$ cat config.mk
export PLATFORM = ihp-sg13g2
export DESIGN_NAME = input_port_unit
export DESIGN_NICKNAME = d
export VERILOG_FILES = /design/src/rtl/noc_pkg.sv /design/src/rtl/flit_fifo.sv /design/src/rtl/input_port_unit.sv
export SDC_FILE = /design/constraint.sdc
export NUM_CORES = 1
export LEC_CHECK = 0
export ABC_AREA = 1
export BUFFER_PORTS_ARGS = -buffer_cell sg13g2_buf_2
export CAP_MARGIN = 20
export CORE_MARGIN = 20
export CORE_UTILIZATION = 59
export DETAILED_ROUTE_END_ITERATION = 6
export PLACE_DENSITY = 0.89
export SLEW_MARGIN = 15
export SYNTH_ARGS = -nofsm -noshare
export SYNTH_HDL_FRONTEND = slang
export SYNTH_SLANG_ARGS = --single-unit
$ cat constraint.sdc
create_clock -name clk -period 1.5 [get_ports clk]
set_clock_uncertainty 0.15 [all_clocks]
set_input_delay 0 -clock clk [delete_from_list [all_inputs] [get_ports clk]]
set_output_delay 0 -clock clk [all_outputs]
set_load 0.01 [all_outputs]
$ cat src/rtl/noc_pkg.sv
// Shared NoC definitions: output port indices, flit field offsets and XY routing.
package noc_pkg;

    localparam int NUM_PORTS = 5;

    localparam int LOCAL = 0;
    localparam int NORTH = 1;
    localparam int EAST  = 2;
    localparam int SOUTH = 3;
    localparam int WEST  = 4;

    // Destination fields are packed from the flit MSB downward: X first, then Y.
    localparam int DEST_X_OFS = 0;
    localparam int COORD_W    = 8;

    // Port index p maps to request bit NUM_PORTS-1-p, so LOCAL is the vector MSB.
    function automatic logic [NUM_PORTS-1:0] port_onehot(input int port);
        logic [NUM_PORTS-1:0] v;
        v = '0;
        v[NUM_PORTS-1-port] = 1'b1;
        return v;
    endfunction

    function automatic logic [NUM_PORTS-1:0] xy_route(
        input logic [COORD_W-1:0] dx,
        input logic [COORD_W-1:0] dy,
        input logic [COORD_W-1:0] rx,
        input logic [COORD_W-1:0] ry
    );
        if (dx > rx)      return port_onehot(EAST);
        else if (dx < rx) return port_onehot(WEST);
        else if (dy > ry) return port_onehot(NORTH);
        else if (dy < ry) return port_onehot(SOUTH);
        else              return port_onehot(LOCAL);
    endfunction

endpackage

$ cat src/rtl/flit_fifo.sv
// Circular-buffer FIFO holding {route, flit} entries; pushes while full and pops while empty are ignored.
module flit_fifo #(
    parameter int DEPTH = 4,
    parameter int WIDTH = 37
) (
    input  logic             clk,
    input  logic             reset_n,
    input  logic             ce,
    input  logic             push,
    input  logic             pop,
    input  logic [WIDTH-1:0] wr_data,
    output logic             full,
    output logic             empty,
    output logic [WIDTH-1:0] head
);

    localparam int PW = (DEPTH > 1) ? $clog2(DEPTH) : 1;
    localparam int CW = $clog2(DEPTH + 1);

    logic [WIDTH-1:0] mem_q [DEPTH];
    logic [WIDTH-1:0] mem_d [DEPTH];
    logic [PW-1:0]    wr_ptr_q, wr_ptr_d;
    logic [PW-1:0]    rd_ptr_q, rd_ptr_d;
    logic [CW-1:0]    count_q, count_d;
    logic             wr_en;
    logic             rd_en;

    assign full  = (count_q == CW'(DEPTH));
    assign empty = (count_q == '0);
    assign head  = mem_q[rd_ptr_q];

    // Full/empty come from the pre-edge count, so a push into a full FIFO loses even with a pop.
    assign wr_en = ce & push & ~full;
    assign rd_en = ce & pop & ~empty;

    always_comb begin
        mem_d    = mem_q;
        wr_ptr_d = wr_ptr_q;
        rd_ptr_d = rd_ptr_q;
        count_d  = count_q;
        if (wr_en) begin
            mem_d[wr_ptr_q] = wr_data;
            wr_ptr_d        = wr_ptr_q + PW'(1);
        end
        if (rd_en) begin
            rd_ptr_d = rd_ptr_q + PW'(1);
        end
        case ({wr_en, rd_en})
            2'b10:   count_d = count_q + CW'(1);
            2'b01:   count_d = count_q - CW'(1);
            default: count_d = count_q;
        endcase
    end

    always_ff @(posedge clk) begin
        if (!reset_n) begin
            wr_ptr_q <= '0;
            rd_ptr_q <= '0;
            count_q  <= '0;
        end else begin
            wr_ptr_q <= wr_ptr_d;
            rd_ptr_q <= rd_ptr_d;
            count_q  <= count_d;
        end
    end

    always_ff @(posedge clk) begin
        mem_q <= mem_d;
    end

endmodule

$ cat src/rtl/input_port_unit.sv
// Router input port: buffers incoming flits with a precomputed XY route and
// presents the head flit's one-hot output request to the switch allocator.
module input_port_unit
    import noc_pkg::*;
#(
    parameter int DEPTH    = 4,
    parameter int DATA_W   = 32,
    parameter int X_W      = 2,
    parameter int Y_W      = 2,
    parameter int M        = 5,
    parameter int ROUTER_X = 0,
    parameter int ROUTER_Y = 0
) (
    input  logic              clk,
    input  logic              reset_n,
    input  logic              ce,
    input  logic [DATA_W-1:0] i_data,
    input  logic              i_data_val,
    output logic              o_en,
    output logic [M-1:0]      o_output_req,
    output logic [DATA_W-1:0] o_data,
    output logic              o_data_val,
    input  logic              i_input_grant,
    output logic              o_overflow
);

    localparam int WIDTH = M + DATA_W;

    logic [X_W-1:0]   dest_x;
    logic [Y_W-1:0]   dest_y;
    logic [M-1:0]     route;
    logic [WIDTH-1:0] head;
    logic             full;
    logic             empty;
    logic             overflow_q, overflow_d;

    assign dest_x = i_data[DATA_W-1-DEST_X_OFS -: X_W];
    assign dest_y = i_data[DATA_W-1-DEST_X_OFS-X_W -: Y_W];
    assign route  = M'(xy_route(COORD_W'(dest_x), COORD_W'(dest_y),
                                COORD_W'(ROUTER_X), COORD_W'(ROUTER_Y)));

    flit_fifo #(
        .DEPTH (DEPTH),
        .WIDTH (WIDTH)
    ) u_fifo (
        .clk     (clk),
        .reset_n (reset_n),
        .ce      (ce),
        .push    (i_data_val),
        .pop     (i_input_grant),
        .wr_data ({route, i_data}),
        .full    (full),
        .empty   (empty),
        .head    (head)
    );

    always_comb begin
        overflow_d = overflow_q | (ce & i_data_val & full);
    end

    always_ff @(posedge clk) begin
        if (!reset_n) overflow_q <= 1'b0;
        else          overflow_q <= overflow_d;
    end

    // Storage is not cleared on reset, so the head is masked while empty.
    assign o_en         = ~full;
    assign o_data_val   = ~empty;
    assign o_data       = empty ? '0 : head[DATA_W-1:0];
    assign o_output_req = empty ? '0 : head[WIDTH-1 -: M];
    assign o_overflow   = overflow_q;

endmodule

==> results of run 1 <==
[how the worst max path moves through the flow]
stage | start | to | slack (ns) | cells past startpoint
4_1_cts | u_fifo.rd_ptr_q[0] | o_output_req[4] | 0.008 | 6
2_1_floorplan | u_fifo.count_q[0] | u_fifo.mem_q[108] | 0.35 | 10
3_3_place_gp | u_fifo.count_q[0] | u_fifo.mem_q[90] | 0.15 | 10
3_5_place_dp | u_fifo.count_q[0] | u_fifo.mem_q[98] | 0.08 | 10
6_report | u_fifo.count_q[1] | u_fifo.mem_q[108] | 0.03 | 10
5_1_grt | u_fifo.rd_ptr_q[0] | o_data[18] | -0.05 | 7
[layout make-up]
type | instances | area [sq um] | area share, %
Sequential cell | 148 | 7260 | 41.1
Clock buffer | 49 | 1500 | 8.52
Inverter | 81 | 470 | 2.66
Clock inverter | 12 | 65.3 | 0.370
Multi-Input combinational cell | 530 | 4860 | 27.5
Timing Repair Buffer | 217 | 2420 | 13.7
Tie cell | 150 | 1090 | 6.16
[through the flow]
stage / worst slack (ns) / cells / cell area [sq um] / setup TNS, ns
final: 0.0335 / 1187 / 17700 / 0
after global routing: -0.0462 / 1187 / 17700 / -0.300
after CTS: 0.00813 / 1181 / 17400 / 0
after detailed placement: 0.0816 / 1082 / 15100 / 0
after global placement: 0.148 / 1082 / 15100 / 0
after floorplan: 0.345 / 970 / 14600 / 0
[flip-flops by register name, indices dropped and copies added, names as in the netlist]
signal / flops
u_fifo.rd_ptr_q: 2
u_fifo.mem_q: 140
o_overflow: 1
u_fifo.wr_ptr_q: 2
u_fifo.count_q: 3
[cells in the mapped netlist (all sizes together)]
| cell type | n |
|---|---|
| xnor2 | 1 |
| nor3 | 6 |
| nand2b | 66 |
| nand3 | 38 |
| nand4 | 1 |
| tielo | 1 |
| inv | 81 |
| o21ai | 140 |
| a21oi | 111 |
| tiehi | 1 |
| mux2 | 6 |
| nor2 | 41 |
| dfrbpq | 148 |
| nor2b | 1 |
| buf | 61 |
| nand2 | 119 |
[metal layers]
layer   part of all wire [%]  vias to the layer above  track usage [%]
Metal1                     -                     3377                -
Metal5                     0                        -                0
Metal3                    39                      232             14.2
Metal4                   4.9                        0            0.307
Metal2                    56                     3040             27.1
[cells in the final DEF, fill, tap and decap left out, types with 3 or more instances in the layout]
cell type      count
tiehi            148
dfrbpq_1         145
o21ai_1          140
nand2_1          111
buf_2             99
a21oi_1           90
inv_1             89
nand2b_1          66
buf_1             52
buf_8             46
dlygate4sd3_1     39
nand3_1           38
nor2_2            35
a21oi_2           21
buf_16            16
buf_4             14
nand2_2            8
mux2_1             6
nor2_1             6
nor3_1             5
dfrbpq_2           3
[worst max-delay path, cell delays in order, from the launching register on]
cell and delay [ns]:
dfrbpq_1 0.22, nor2_2 0.11, nand2_2 0.06, nand2_2 0.08, nor2_2 0.10, inv_2 0.05, nor2_2 0.11, buf_4 0.15
buf_2 0.13, nand2_1 0.07, o21ai_1 0.08
[what timing repair did]
item                                    CTS  global route
resized for setup                        16            48
pin swaps                                 0             5
setup buffers                             0             5
endpoints found under the setup margin   35            79
hold endpoints to repair                148             1
hold buffers                             38             1
[cells by family (layout without fill, tap and decap cells)]
group                  Yosys count  after routing
AO/OA/AOI/OAI                  251            251
buffers and inverters          142            359
flip-flops                     148            148
XOR/XNOR                         1              1
AND/OR/NAND/NOR                272            272
other                            2            150
multiplexers                     6              6
[power by group through the flow]
stage               Sequential (W)  Combinational [W]  Clock (W)
floorplan                  0.00664            0.00104          0
global placement           0.00669            0.00134          0
detailed placement         0.00672            0.00140          0
CTS                        0.00669            0.00149    0.00460
global route               0.00675            0.00177    0.00481
finish                     0.00670            0.00160    0.00461
==> impl_metrics.json, run 1 <==
{
  "floorplan.initialDensity_pct": 60.7,
  "max_freq_mhz": 682,
  "violations": "max-fanout violations",
  "root_buffer": "buf_8",
  "finalNetCount": 1214,
  "routed_wl_microns": 27900,
  "metal3_length_microns": 11000,
  "period_share_pct": 97.8,
  "ys_seq_area_share_pct": 53.6,
  "r2r-end": "u_fifo.mem_q[108]",
  "drv_fanout": 1,
  "synth-compound-area-share_pct": 17.3,
  "clkPwrFrac_pct": 35.7,
  "startpoint_type": "flip-flop",
  "ant_nets": 0,
  "cp.required_ns": 1.58,
  "layout-drive-gt1-share_pct": 20.8,
  "whs_ns": 0.0255,
  "fin_crit_ns": 1.47,
  "syn_area_sq_um": 13500,
  "io_pins": 77,
  "p_leak_nw": 453,
  "synth_area_leaders": "dfrbpq_1 54%, o21ai_1 9.4%, a21oi_1 6.7%",
  "drc": 0,
  "swShare_pct": 19.6,
  "dp_hpwl_microns": 18600,
  "yosysTopAreaCell": "dfrbpq_1",
  "via_count": 6649,
  "final_core_util_pct": 79.2,
  "synth_top_area_share_pct": 53.6,
  "die_w_microns": 191,
  "cp.arrival_ns": 1.54,
  "wl_metal2_microns": 15600,
  "synthXorXnorAreaFrac_pct": 0.107,
  "hold_class": "in2reg",
  "core_area_sq_um": 22300,
  "clockBufferDepth": 3,
  "worstSetupEndpointType": "flip-flop",
  "numPortBuffers": 74,
  "synth.distinct_cells": 24,
  "setup_violations": 0,
  "worst_pin_slew_ns": 0.359,
  "dieArea_sq_um": 36600,
  "worstSkewPairLatency_ns": 0.38,
  "cts_buffers": 49,
  "seqPwrFrac_pct": 51.9,
  "cp_max_fo": 7,
  "worstReg2RegStart": "u_fifo.count_q[1]",
  "gp_congestion": 0.495,
  "grt_usage_pct": 9.99,
  "outcome": "complete, but fails checks",
  "netSwitchingPower_w": 0.00253,
  "die_h_microns": 191,
  "grt_overflow": 0,
  "rrSetupSlack_ns": 0.03,
  "hold_start": "i_data[5]",
  "worstHoldPathCells": 4,
  "drtIter0Drc": 478,
  "areaGrowthSynthToFinish_pct": 30.6,
  "hold_viol": 0,
  "grt_max_degree": 17,
  "p_int_w": 0.0104,
  "reg2reg_depth": 10,
  "maxSlewViolCount": 0,
  "fillers": 814,
  "metal4WireLength_microns": 1370,
  "viasPerCell": 5.60,
  "wl_per_cell_microns": 23.5,
  "antenna_found_initial": 0,
  "grt_pass1_wl_microns": 42100,
  "p_per_area_nw_per_um2": 730,
  "relSlewSlack_pct": 85.7,
  "cts.clk_slew.worst_paths_ns": 0.03,
  "taps": 0,
  "clock-sinks": 148,
  "maxCapViolCount": 0,
  "synth_mux_area_share_pct": 0.805,
  "syn_inst": 822,
  "synth-simple-area-share_pct": 17.3,
  "n_antenna_cell": 0,
  "rsz0062_at_grt": "true",
  "grt_pass1_vias": 6509,
  "syn_avg_cell_area_sq_um": 16.5,
  "htreeDepth": 5,
  "share_comb_of_total_power_pct": 12.4,
  "synth_comb_area_leader": "compound AO/OA/AOI/OAI gates",
  "yosysWarnings": 1,
  "hold_end": "u_fifo.mem_q[42]",
  "peakVddDrop_mv": 39.9,
  "cts_tree": "done",
  "drtPass1Iterations": 4,
  "power.total_w": 0.0129,
  "synth_seq_cells": 148,
  "setup.worst_path.class": "reg2reg",
  "rows": 39
}
No activity file was read; power rests on OpenSTA's default activity.
==> run 2: changes to the inputs <==
--- a/config.mk
+++ b/config.mk
@@ -8,10 +8,9 @@
 export ABC_AREA = 1
 export BUFFER_PORTS_ARGS = -buffer_cell sg13g2_buf_2
 export CAP_MARGIN = 20
-export CORE_MARGIN = 20
-export CORE_UTILIZATION = 59
+export CORE_UTILIZATION = 60
 export DETAILED_ROUTE_END_ITERATION = 6
-export PLACE_DENSITY = 0.89
+export PLACE_DENSITY = 0.9
 export SLEW_MARGIN = 15
 export SYNTH_ARGS = -nofsm -noshare
 export SYNTH_HDL_FRONTEND = slang
==> constraint.sdc (replaced) <==
create_clock -name clk -period 1.8 [get_ports clk]
set_clock_uncertainty 0.15 [all_clocks]
set_input_delay 0 -clock clk [delete_from_list [all_inputs] [get_ports clk]]
set_output_delay 0 -clock clk [all_outputs]
set_load 0.01 [all_outputs]
==> impl_metrics.json, run 2 (synthesized netlist as in run 1, its figures left out) <==
{
  "p_leak_nw": 453,
  "fillers": 829,
  "maxCapViolCount": 0,
  "viasPerCell": 5.66,
  "top_regs": "u_fifo.mem_q x140, u_fifo.count_q x3",
  "clockBufferDepth": 3,
  "grt_pass1_vias": 6603,
  "antenna_found_initial": 0,
  "drtIter0Drc": 499,
  "drtPass1Iterations": 7,
  "final_common_cell": "tiehi",
  "period_share_pct": 93.7,
  "post-place-ws_ns": 0.320,
  "cp.arrival_ns": 1.78,
  "setup.worst_path.class": "in2reg",
  "grt_max_degree": 17,
  "place_inst": 1072,
  "max_freq_mhz": 593,
  "floorplan.initialDensity_pct": 61.3,
  "drc": 0,
  "die_h_microns": 185,
  "startpoint_type": "primary input",
  "worst_pin_slew_ns": 0.326,
  "n_antenna_cell": 0,
  "largest_register_ffs": 140,
  "multiInputGateArea_sq_um": 4800,
  "hold_viol": 0,
  "numPortBuffers": 74,
  "areaGrowthSynthToFinish_pct": 27.5,
  "wl_metal2_microns": 14600,
  "routed_wl_microns": 27100,
  "drv_fanout": 1,
  "setup_violations": 0,
  "cp.required_ns": 1.89,
  "power.total_w": 0.0107,
  "worstSkewPairLatency_ns": 0.37,
  "relSlewSlack_pct": 87.0,
  "grt_pass1_wl_microns": 42900,
  "ant_nets": 0,
  "cp_max_fo": 8,
  "maxSlewViolCount": 0,
  "metal4WireLength_microns": 1530,
  "final_core_util_pct": 78.1,
  "htreeDepth": 5,
  "hold_class": "in2reg",
  "violations": "max-fanout violations",
  "outcome": "complete, but fails checks",
  "rsz0062_at_grt": "false",
  "peakVddDrop_mv": 12.8,
  "layout-drive-gt1-share_pct": 17.6,
  "final_cell_mix": "148 x tiehi, 147 x dfrbpq_1, 140 x o21ai_1",
  "grt_usage_pct": 10.8,
  "via_count": 6656,
  "top_register": "u_fifo.mem_q",
  "register_area_sq_um": 7250,
  "cts_tree": "done",
  "wl_per_cell_microns": 23.0,
  "p_per_area_nw_per_um2": 619,
  "dieArea_sq_um": 34300,
  "taps": 0,
  "setup_slack_ns": 0.113,
  "dp_hpwl_microns": 18100,
  "io_pins": 77,
  "layout.cells.non_filler": 1177,
  "cts_buffers": 49,
  "tns_ns": 0,
  "rows": 39,
  "core_area_sq_um": 22100,
  "fin_crit_ns": 1.69,
  "clock-sinks": 148,
  "grt_overflow": 0,
  "finalNetCount": 1204,
  "gp_congestion": 0.476,
  "cts.clk_slew.worst_paths_ns": 0.03,
  "worstSetupEndpointType": "flip-flop",
  "root_buffer": "buf_8",
  "metal3_length_microns": 11000,
  "die_w_microns": 185
}
## run 2: cell types whose count changed in the layout (fill, tap and decap cells not counted), sizes merged
cell,before,now
dlygate4sd3,39,42
buf,227,214
## run 2: cell type report
class                   count  area share (%)
inverters                  81            2.60
tie cells                 150            6.31
clock buffers              49            8.72
clock inverters            12           0.379
repair buffers            207            12.1
multi-input cells         530            27.8
flip-flops and latches    148            42.0
## run 2: worst max-delay path: stages
cell and delay [ns]:
dlygate4sd3_1 0.34, buf_2 0.09, nand2_2 0.04, dlygate4sd3_1 0.40, inv_1 0.07, nand2_2 0.09, nor2_2 0.11, inv_2 0.05
nor2_2 0.15, buf_8 0.13, buf_1 0.18, nor2_2 0.07, a21oi_2 0.06
## run 2: through the flow
stage	hold slack (ns)	area [sq um]
2_1_floorplan	-0.0644	14600
3_3_place_gp	0.0221	15000
3_5_place_dp	0.0245	15000
4_1_cts	0.000841	17200
5_1_grt	0.000973	17300
6_report	0.0281	17300
## run 2: final timing paths
check | from | end | slack (ns) | cells past startpoint
min reg2reg | u_fifo.mem_q[123] | u_fifo.mem_q[123] | 0.14 | 2
max reg2reg | u_fifo.count_q[0] | u_fifo.count_q[2] | 0.25 | 8
max | ce | u_fifo.mem_q[77] | 0.11 | 13
min | i_data[6] | u_fifo.mem_q[43] | 0.03 | 4
## run 2: power by group
group / total [W] / switching (W) / internal [W]
registers: 0.00558 / 0.000226 / 0.00536
logic: 0.00126 / 0.000670 / 0.000590
clock network: 0.00384 / 0.00119 / 0.00265
## run 2: repair_timing
item,4_1_cts,5_1_grt
gates resized for setup,2,9
setup buffers,0,2
endpoints found under the setup margin,7,25
endpoints found under the hold margin,147,0
gates cloned,0,0
hold buffers,42,0
## run 2: metal layers
metal	up-vias	share of wire [%]	track usage, %
Metal4	2	5.6	0.196
Metal2	3028	54	28.7
Metal3	270	40	15.8
Metal1	3356	-	-
Metal5	-	0.048	0
==> run 3: changes to the inputs <==
--- a/config.mk
+++ b/config.mk
@@ -5,12 +5,11 @@
 export SDC_FILE = /design/constraint.sdc
 export NUM_CORES = 1
 export LEC_CHECK = 0
-export ABC_AREA = 1
 export BUFFER_PORTS_ARGS = -buffer_cell sg13g2_buf_2
 export CAP_MARGIN = 20
 export CORE_UTILIZATION = 60
 export DETAILED_ROUTE_END_ITERATION = 6
-export PLACE_DENSITY = 0.9
+export PLACE_DENSITY = 0.91
 export SLEW_MARGIN = 15
 export SYNTH_ARGS = -nofsm -noshare
 export SYNTH_HDL_FRONTEND = slang
==> impl_metrics.json, run 3 <==
{
  "outcome": "complete, but fails checks",
  "violations": "max-fanout violations",
  "synthXorXnorAreaFrac_pct": 0.342,
  "via_count": 4714,
  "metal4WireLength_microns": 968,
  "ys_seq_area_share_pct": 57.0,
  "rows": 38,
  "synth-simple-area-share_pct": 4.83,
  "grt_pass1_wl_microns": 38800,
  "setup_violations": 0,
  "p_leak_nw": 440,
  "drc": 0,
  "grt_pass1_vias": 5020,
  "synth_top_flop_cell": "dfrbpq_1",
  "max_freq_mhz": 569,
  "maxCapViolCount": 0,
  "wl_metal2_microns": 14800,
  "largest_register_ffs": 140,
  "top_register": "u_fifo.mem_q",
  "gp_congestion": 0.497,
  "place_inst": 667,
  "cts.clk_slew.worst_paths_ns": 0.03,
  "relSlewSlack_pct": 88.2,
  "layout-drive-gt1-share_pct": 20.4,
  "worstSetupEndpointType": "flip-flop",
  "p_per_area_nw_per_um2": 636,
  "n_antenna_cell": 0,
  "yosysTopAreaCell": "dfrbpq_1",
  "use_metal4_pct": 0.232,
  "syn_inst": 442,
  "grt_usage_pct": 10.5,
  "hold_viol": 0,
  "wl_per_cell_microns": 33.2,
  "antenna_found_initial": 0,
  "htreeDepth": 5,
  "finalNetCount": 803,
  "cts_buffers": 49,
  "metal3_length_microns": 10000,
  "worst_pin_slew_ns": 0.295,
  "yosysWarnings": 1,
  "top_usage_layer": "Metal2",
  "final_common_cell": "tiehi",
  "root_buffer": "buf_8",
  "viasPerCell": 6.07,
  "clock-sinks": 148,
  "drtPass1Iterations": 4,
  "die_h_microns": 181,
  "fin_crit_ns": 1.76,
  "synth_area_leaders": "dfrbpq_1 57%, mux2_1 19%, mux4_1 10%",
  "dieArea_sq_um": 32600,
  "synth.distinct_cells": 34,
  "ys_top_cells_by_count": "148 x dfrbpq_1, 135 x mux2_1, 37 x and2_1",
  "startpoint_type": "primary input",
  "drtIter0Drc": 288,
  "numPortBuffers": 74,
  "grt_max_degree": 17,
  "final_cell_mix": "148 x tiehi, 147 x dfrbpq_1, 135 x mux2_1",
  "ant_nets": 0,
  "syn_avg_cell_area_sq_um": 28.8,
  "worstSkewPairLatency_ns": 0.37,
  "drv_fanout": 1,
  "areaGrowthSynthToFinish_pct": 28.4,
  "syn_area_sq_um": 12700,
  "multiInputGateArea_sq_um": 4660,
  "die_w_microns": 181,
  "cp_max_fo": 8,
  "synth_most_common_cell": "dfrbpq_1",
  "floorplan.initialDensity_pct": 61.1,
  "register_area_sq_um": 7250,
  "synth_top_area_share_pct": 57.0,
  "setup.worst_path.class": "in2reg",
  "cts_tree": "done",
  "synth_comb_area_leader": "multiplexers",
  "tns_ns": 0,
  "hold_class": "in2reg",
  "clockBufferDepth": 3,
  "dp_hpwl_microns": 15500,
  "core_area_sq_um": 20800,
  "grt_overflow": 0,
  "layout.cells.non_filler": 776,
  "io_pins": 77,
  "synth_mux_area_share_pct": 30.8,
  "use_metal2_pct": 28.9,
  "top_regs": "u_fifo.mem_q x140, u_fifo.count_q x3",
  "peakVddDrop_mv": 3.38,
  "synth_seq_cells": 148,
  "period_share_pct": 97.7,
  "cp.required_ns": 1.89,
  "fillers": 670,
  "global_route.usage.metal3_pct": 14.7,
  "synth-compound-area-share_pct": 0.642,
  "cp.arrival_ns": 1.85,
  "taps": 0,
  "maxSlewViolCount": 0,
  "routed_wl_microns": 25700
}
==> run 3: cells by family (layout without fill, tap and decap cells) <==
| logic type | Yosys count | after routing |
|---|---|---|
| mux | 177 | 177 |
| flops | 148 | 148 |
| simple gates | 66 | 66 |
| buf+inv | 38 | 224 |
| compound gates | 8 | 8 |
| xor+xnor | 3 | 3 |
| other cells | 2 | 150 |
==> run 3: worst paths after layout <==
path | start | end | slack (ns) | cells after the start
worst max-delay path | i_data_val | u_fifo.mem_q[20] | 0.04 | 8
worst min register to register | u_fifo.mem_q[25] | u_fifo.mem_q[25] | 0.16 | 1
worst max register to register | u_fifo.count_q[0] | u_fifo.count_q[1] | 0.16 | 6
worst min-delay path | i_data[10] | u_fifo.mem_q[10] | 0.07 | 3
==> run 3: per-stage QoR <==
stage | setup slack [ns] | hold WS, ns | total power (W) | cell area [sq um] | utilization, %
2_1_floorplan | 0.586 | -0.0635 | 0.00617 | 13800 | -
3_3_place_gp | 0.294 | 0.0154 | 0.00636 | 14000 | 67.4
3_5_place_dp | 0.218 | 0.0229 | 0.00643 | 14000 | 67.4
4_1_cts | 0.00971 | 0.0486 | 0.0103 | 16300 | 78.1
5_1_grt | -0.0327 | 0.0434 | 0.0107 | 16300 | 78.5
6_report | 0.0419 | 0.0705 | 0.0104 | 16300 | 78.5
==> run 3: routing by layer <==
metal   up-vias  share of wire (%)
Metal5        -              0.078
Metal4        3                3.8
Metal3      133                 39
Metal2     2309                 57
Metal1     2269                  -
==> run 3: layout make-up <==
type / instances / area share, %
sequential: 148 / 44.4
multi-input combinational: 254 / 28.5
timing repair buffer: 159 / 10.7
clock buffer: 49 / 9.20
tie: 150 / 6.66
clock inverter: 12 / 0.400
inverter: 4 / 0.133
==> run 3: timing repair <==
| action | in CTS | in global routing |
|---|---|---|
| setup buffers | 0 | 8 |
| gates resized for setup | 0 | 1 |
| hold buffers | 40 | 0 |
| setup endpoints to repair | 0 | 43 |
| endpoints found under the hold margin | 148 | 0 |
==> run 3: critical path, stage by stage <==
cell and delay (ns):
dlygate4sd3_1 0.35, buf_2 0.09, nand2_2 0.06, dlygate4sd3_1 0.40
a21oi_2 0.17, and3_1 0.33, buf_2 0.24, mux2_1 0.21
==> run 3: report_power, final <==
| group | switching [W] | internal (W) |
|---|---|---|
| Combinational | 0.000346 | 0.000609 |
| Clock | 0.00121 | 0.00265 |
| Sequential | 0.000277 | 0.00531 |
| Total | 0.00183 | 0.00857 |
